--- config.mk ---
export PLATFORM = ihp-sg13g2
export DESIGN_NAME = paddle_key_scheduler
export DESIGN_NICKNAME = d
export VERILOG_FILES = /design/src/rtl/paddle_key_scheduler.sv
export SDC_FILE = /design/constraint.sdc
export NUM_CORES = 1
export LEC_CHECK = 0
export BUFFER_PORTS_ARGS = -buffer_cell sg13g2_buf_2
export CAP_MARGIN = 20
export CORE_MARGIN = 18
export CORE_UTILIZATION = 45
export DETAILED_ROUTE_END_ITERATION = 12
export PLACE_DENSITY = 0.69
export SLEW_MARGIN = 10
export SYNTH_ARGS = -nofsm -noshare
export SYNTH_HDL_FRONTEND = slang
export SYNTH_SLANG_ARGS = --single-unit
--- constraint.sdc ---
create_clock -name clk -period 1.7 [get_ports clk]
set_input_delay 0.085 -clock clk [delete_from_list [all_inputs] [get_ports clk]]
set_output_delay 0.085 -clock clk [all_outputs]
set_load 0.02 [all_outputs]
--- src/rtl/paddle_key_scheduler.sv ---
// Per-frame paddle command scheduler: snapshots the keycode word, scans it, resolves directions and offers one step command per frame.
// Optional hold-based acceleration is compiled in with `define PADDLE_KEY_SCHED_ACCEL_EN.
module paddle_key_scheduler #(
  parameter int unsigned SLOTS        = 4,
  parameter logic [7:0]  P1_UP        = 8'h1A,
  parameter logic [7:0]  P1_DN        = 8'h16,
  parameter logic [7:0]  P2_UP        = 8'h52,
  parameter logic [7:0]  P2_DN        = 8'h51,
  parameter int unsigned BASE_SPEED   = 1,
  parameter int unsigned MAX_SPEED    = 4,
  parameter int unsigned ACCEL_FRAMES = 8
) (
  input  logic               clk,
  input  logic               reset,
  input  logic [8*SLOTS-1:0] keycode,
  input  logic               frame_tick,
  input  logic               cmd_ready,
  output logic               cmd_valid,
  output logic [3:0]         p1_step,
  output logic [3:0]         p2_step,
  output logic               busy,
  output logic [7:0]         overrun_cnt
);

  localparam int unsigned IDX_W  = (SLOTS > 1) ? $clog2(SLOTS) : 1;
  localparam int unsigned STEP_W = 4;
  localparam int unsigned MAG_W  = 3;
  localparam int unsigned CNT_W  = 8;

  typedef enum logic [1:0] {IDLE, SCAN, RESOLVE, OFFER} state_t;
  typedef enum logic [1:0] {DIR_NONE, DIR_UP, DIR_DN} dir_t;

  // Parameter sanity checks at elaboration
  if (SLOTS == 0) begin : g_bad_slots
    $error("SLOTS must be at least 1");
  end
  if (BASE_SPEED < 1 || BASE_SPEED > 7) begin : g_bad_base
    $error("BASE_SPEED must be in 1..7");
  end
  if (MAX_SPEED < BASE_SPEED || MAX_SPEED > 7) begin : g_bad_max
    $error("MAX_SPEED must be in BASE_SPEED..7");
  end
  if (ACCEL_FRAMES == 0) begin : g_bad_accel
    $error("ACCEL_FRAMES must be non-zero");
  end

  state_t                     state;
  state_t                     nxt;
  logic [SLOTS-1:0][7:0]      snapshot;
  logic [IDX_W-1:0]           idx;
  logic                       p1u, p1d, p2u, p2d;
  logic [7:0]                 cur_slot;
  logic                       hit_p1u, hit_p1d, hit_p2u, hit_p2d;
  logic                       last_idx;
  logic                       cmd_valid_d;
  logic                       busy_d;
  dir_t                       p1_dir, p2_dir;
  logic [MAG_W-1:0]           p1_mag, p2_mag;
  logic [STEP_W-1:0]          p1_step_d, p2_step_d;

  function automatic dir_t dir_of(input logic up, input logic dn);
    dir_t d;
    d = DIR_NONE;
    if (up && !dn) d = DIR_UP;
    else if (dn && !up) d = DIR_DN;
    return d;
  endfunction

  function automatic logic [STEP_W-1:0] signed_step(input dir_t d, input logic [MAG_W-1:0] mag);
    logic [STEP_W-1:0] s;
    s = '0;
    case (d)
      DIR_UP:  s = STEP_W'(0) - STEP_W'(mag);
      DIR_DN:  s = STEP_W'(mag);
      default: s = '0;
    endcase
    return s;
  endfunction

  // Slot matcher; a zero slot is an empty key position
  assign cur_slot = snapshot[idx];
  assign hit_p1u  = (cur_slot != 8'h00) && (cur_slot == P1_UP);
  assign hit_p1d  = (cur_slot != 8'h00) && (cur_slot == P1_DN);
  assign hit_p2u  = (cur_slot != 8'h00) && (cur_slot == P2_UP);
  assign hit_p2d  = (cur_slot != 8'h00) && (cur_slot == P2_DN);
  assign last_idx = (idx == IDX_W'(SLOTS - 1));

  assign p1_dir = dir_of(p1u, p1d);
  assign p2_dir = dir_of(p2u, p2d);

  // State register
  always_ff @(posedge clk or posedge reset) begin
    if (reset) state <= IDLE;
    else       state <= nxt;
  end

  // Next-state logic
  always_comb begin
    nxt = state;
    case (state)
      IDLE:    if (frame_tick) nxt = SCAN;
      SCAN:    if (last_idx) nxt = RESOLVE;
      RESOLVE: nxt = OFFER;
      OFFER:   if (cmd_valid && cmd_ready) nxt = IDLE;
      default: nxt = IDLE;
    endcase
  end

  // Output logic: cmd_valid follows OFFER one cycle later and drops on the transfer edge
  always_comb begin
    cmd_valid_d = 1'b0;
    busy_d      = 1'b0;
    cmd_valid_d = (state == OFFER) && !(cmd_valid && cmd_ready);
    busy_d      = (nxt != IDLE);
  end

`ifdef PADDLE_KEY_SCHED_ACCEL_EN
  dir_t             p1_last, p2_last;
  logic [CNT_W-1:0] p1_hold, p2_hold;
  logic [CNT_W-1:0] p1_hold_d, p2_hold_d;

  function automatic logic [CNT_W-1:0] hold_next(input dir_t d, input dir_t last,
                                                 input logic [CNT_W-1:0] h);
    logic [CNT_W-1:0] n;
    n = '0;
    if (d != DIR_NONE && d == last) n = (h == {CNT_W{1'b1}}) ? h : h + CNT_W'(1);
    return n;
  endfunction

  function automatic logic [MAG_W-1:0] mag_of(input logic [CNT_W-1:0] h);
    int unsigned m;
    m = BASE_SPEED + 32'(h) / ACCEL_FRAMES;
    if (m > MAX_SPEED) m = MAX_SPEED;
    return MAG_W'(m);
  endfunction

  assign p1_hold_d = hold_next(p1_dir, p1_last, p1_hold);
  assign p2_hold_d = hold_next(p2_dir, p2_last, p2_hold);
  assign p1_mag    = mag_of(p1_hold_d);
  assign p2_mag    = mag_of(p2_hold_d);

  // Hold counters advance only on resolved frames
  always_ff @(posedge clk or posedge reset) begin
    if (reset) begin
      p1_hold <= '0;
      p2_hold <= '0;
      p1_last <= DIR_NONE;
      p2_last <= DIR_NONE;
    end else if (state == RESOLVE) begin
      p1_hold <= p1_hold_d;
      p2_hold <= p2_hold_d;
      p1_last <= p1_dir;
      p2_last <= p2_dir;
    end
  end
`else
  assign p1_mag = MAG_W'(BASE_SPEED);
  assign p2_mag = MAG_W'(BASE_SPEED);
`endif

  assign p1_step_d = signed_step(p1_dir, p1_mag);
  assign p2_step_d = signed_step(p2_dir, p2_mag);

  // Datapath and registered outputs
  always_ff @(posedge clk or posedge reset) begin
    if (reset) begin
      snapshot    <= '0;
      idx         <= '0;
      p1u         <= 1'b0;
      p1d         <= 1'b0;
      p2u         <= 1'b0;
      p2d         <= 1'b0;
      p1_step     <= '0;
      p2_step     <= '0;
      cmd_valid   <= 1'b0;
      busy        <= 1'b0;
      overrun_cnt <= '0;
    end else begin
      cmd_valid <= cmd_valid_d;
      busy      <= busy_d;
      if (frame_tick && state != IDLE && overrun_cnt != {CNT_W{1'b1}})
        overrun_cnt <= overrun_cnt + CNT_W'(1);
      case (state)
        IDLE: begin
          if (frame_tick) begin
            snapshot <= keycode;
            idx      <= '0;
            p1u      <= 1'b0;
            p1d      <= 1'b0;
            p2u      <= 1'b0;
            p2d      <= 1'b0;
          end
        end
        SCAN: begin
          p1u <= p1u | hit_p1u;
          p1d <= p1d | hit_p1d;
          p2u <= p2u | hit_p2u;
          p2d <= p2d | hit_p2d;
          idx <= idx + IDX_W'(1);
        end
        RESOLVE: begin
          p1_step <= p1_step_d;
          p2_step <= p2_step_d;
        end
        default: ;
      endcase
    end
  end

endmodule

==> flow_metrics.tcl <==
set metrics [dict create \
    fin_setup_tns_ps 0 \
    use_metal3 0.0922 \
    place_congestion 0.485 \
    cts_tree "built" \
    hold_viol_final 0 \
    finalCritPeriodShare 0.725 \
    metal3_length_um 3260 \
    worstPathMaxFanout 8 \
    place_inst 261 \
    grt.metal2_usage 0.132 \
    arrival_ps 1350 \
    pin_count 54 \
    clk_latency_ps 240 \
    drive_gt1_frac 0.256 \
    ys_warn_count 1 \
    num_vias 1591 \
    finClkSkew_ps 4.32 \
    die_area_mm2 0.0184 \
    fin_util 0.521 \
    ys_types 32 \
    critPathTopFamily "buffers and inverters" \
    peakVddDrop_uv 7780 \
    drtIter0Drc 42 \
    cts.repair.resized 0 \
    slowest_stage "dfrbpq_1" \
    ant_nets 0 \
    overflow 0 \
    crit_buf_inv 3 \
    final_cell_count_no_fill 273 \
    core_mm2 0.00977 \
    cts_buffer_depth 2 \
    drt-pass1-iter-count 4 \
    fp.dieW_um 136 \
    rsz0062_at_grt "no" \
    tightest_slew_ps 226 \
    avgSynthCellArea_um2 22.2 \
    fmaxAchievable_mhz 812 \
    synth_seq_area_share 0.590 \
    cts_buffers 9 \
    dr_wl_metal4_um 26 \
    cts_root_buffer "buf_4" \
    drv_fanout 0 \
    vias_per_cell 5.83 \
    syn_inst 202 \
    grt_max_degree 9 \
    max_cap_viol_count 0 \
    hp-class "in2reg" \
    cp-end-kind "flop" \
    numPortBuffers 53 \
    post-route-min-period_ps 1230 \
    ys.flop_type "dfrbpq_1" \
    startpoint_type "flop" \
    grt_pass1_wl_um 10900 \
    rows 26 \
    insertedDiodeCount 0 \
    power_density_mw_per_mm2 856 \
    grt_util_all_layers 0.0551 \
    routedLengthmetal2_um 3520 \
    n_tap_cell 0 \
    final_common_cell "buf_2" \
    clk_pin_slew_ps 50 \
    initial_core_util 0.459 \
    nNetsFinal 309 \
    die_y_um 136 \
    layout_common_cells "buf_2, dfrbpq_1, mux2_1, o21ai_1, buf_1" \
    antenna_found_initial 0 \
    metal4_usage 0.000775 \
    syn_to_final_growth_pct 13.6 \
    slew_violations 0 \
    first_global_vias 1787 \
    drc 0 \
    setup_viol 0 \
    cts_num_sinks 54 \
    crit_type "reg2reg" \
    totalWireLength_um 6810 \
    wire_per_inst_um 24.9 \
    status "finished clean" \
    crit_chain "inv_1 > nand3_1 > buf_2 > buf_1 > mux2_1" \
    cpPeakStageDelay_ps 240 \
    cp.required_ps 1820 \
    power.leakage_nw 322 \
    dp_hpwl_um 5510 \
    timing.slew.headroom 0.910 \
    htree_levels 3 \
    syn_area_mm2 0.00448 \
    top_usage_layer "Metal2" \
    synth.ff_latch_count 54 \
    synthesis.nets 238 \
]
## area by class of cell
class,instances,area (µm²)
clock buffer,9,131
clock inverter,2,10.9
fill,542,4670
inverter,5,27.2
multi-input combinational,131,1640
sequential,54,2650
timing repair buffer,72,633
## cells in the mapped netlist, types with 2 or more instances
| library cell | n | area share |
|---|---|---|
| nor2_1 | 7 | 0.011 |
| and4_1 | 2 | 0.0065 |
| nor3_1 | 2 | 0.0040 |
| xnor2_1 | 6 | 0.019 |
| nand2b_1 | 5 | 0.010 |
| buf_8 | 3 | 0.016 |
| nor3_2 | 2 | 0.0073 |
| buf_1 | 4 | 0.0065 |
| dfrbpq_1 | 54 | 0.59 |
| o21ai_1 | 16 | 0.032 |
| and2_1 | 2 | 0.0040 |
| mux4_1 | 2 | 0.017 |
| nor2b_1 | 8 | 0.016 |
| nand2_1 | 14 | 0.023 |
| a21oi_1 | 11 | 0.022 |
| a22oi_1 | 2 | 0.0048 |
| buf_4 | 4 | 0.013 |
| mux2_1 | 37 | 0.15 |
| nand3_1 | 4 | 0.0081 |
| inv_1 | 5 | 0.0061 |
## sequential cells by signal, summed over array words and instances, names as in the netlist
name / cells
idx: 2
p2u: 1
p2d: 1
p2_step: 2
cmd_valid: 1
p1_step: 2
p1d: 1
state: 2
p1u: 1
snapshot: 32
busy: 1
overrun_cnt: 8
## per-layer routing
metal / vias to the layer above / part of all wire
Metal1: 886 / -
Metal2: 697 / 0.52
Metal3: 8 / 0.48
Metal4: 0 / 0.0038
Metal5: - / 0
## repair_timing
action / in CTS / in global routing
setup buffers: 0 / 0
hold endpoints to repair: 1 / 0
hold buffers: 1 / 0
## worst paths after layout
kind                        startpoint  slack (ps)            to  cells past startpoint
min in group asynchronous        reset         150   snapshot[2]                      2
max reg2reg                   state[0]         470  snapshot[19]                      5
min reg2reg                 p1_step[0]         280    p1_step[0]                      2
max in group asynchronous        reset        1010    p1_step[0]                      4
min                        keycode[12]          30  snapshot[12]                      2
max                           state[0]         470  snapshot[19]                      5
## stage by stage
| stage | total power (W) | setup slack [ps] | hold slack (ps) | area, µm² |
|---|---|---|---|---|
| 2_1_floorplan | 0.00367 | 461 | 160 | 4480 |
| 3_3_place_gp | 0.00392 | 503 | 227 | 4930 |
| 3_5_place_dp | 0.00395 | 496 | 233 | 4930 |
| 4_1_cts | 0.00440 | 476 | 24.7 | 5090 |
| 5_1_grt | 0.00460 | 377 | 8.97 | 5090 |
| 6_report | 0.00436 | 468 | 33.4 | 5090 |
## power breakdown
| part | switching [W] | total, W | internal, W |
|---|---|---|---|
| combinational | 0.000530 | 0.00116 | 0.000626 |
| sequential | 0.000242 | 0.00275 | 0.00251 |
| clock | 0.000251 | 0.000450 | 0.000198 |
| total | 0.00102 | 0.00436 | 0.00334 |
## kinds of logic (layout without fill, tap and decap cells)
family,Yosys count,count (layout),share of synthesized area
simple gates,55,55,0.115
flops,54,54,0.590
buf+inv,17,88,0.0433
xor+xnor,7,7,0.0227
mux,39,39,0.167
compound gates,30,30,0.0623
No activity file was read; power rests on OpenSTA's default activity.
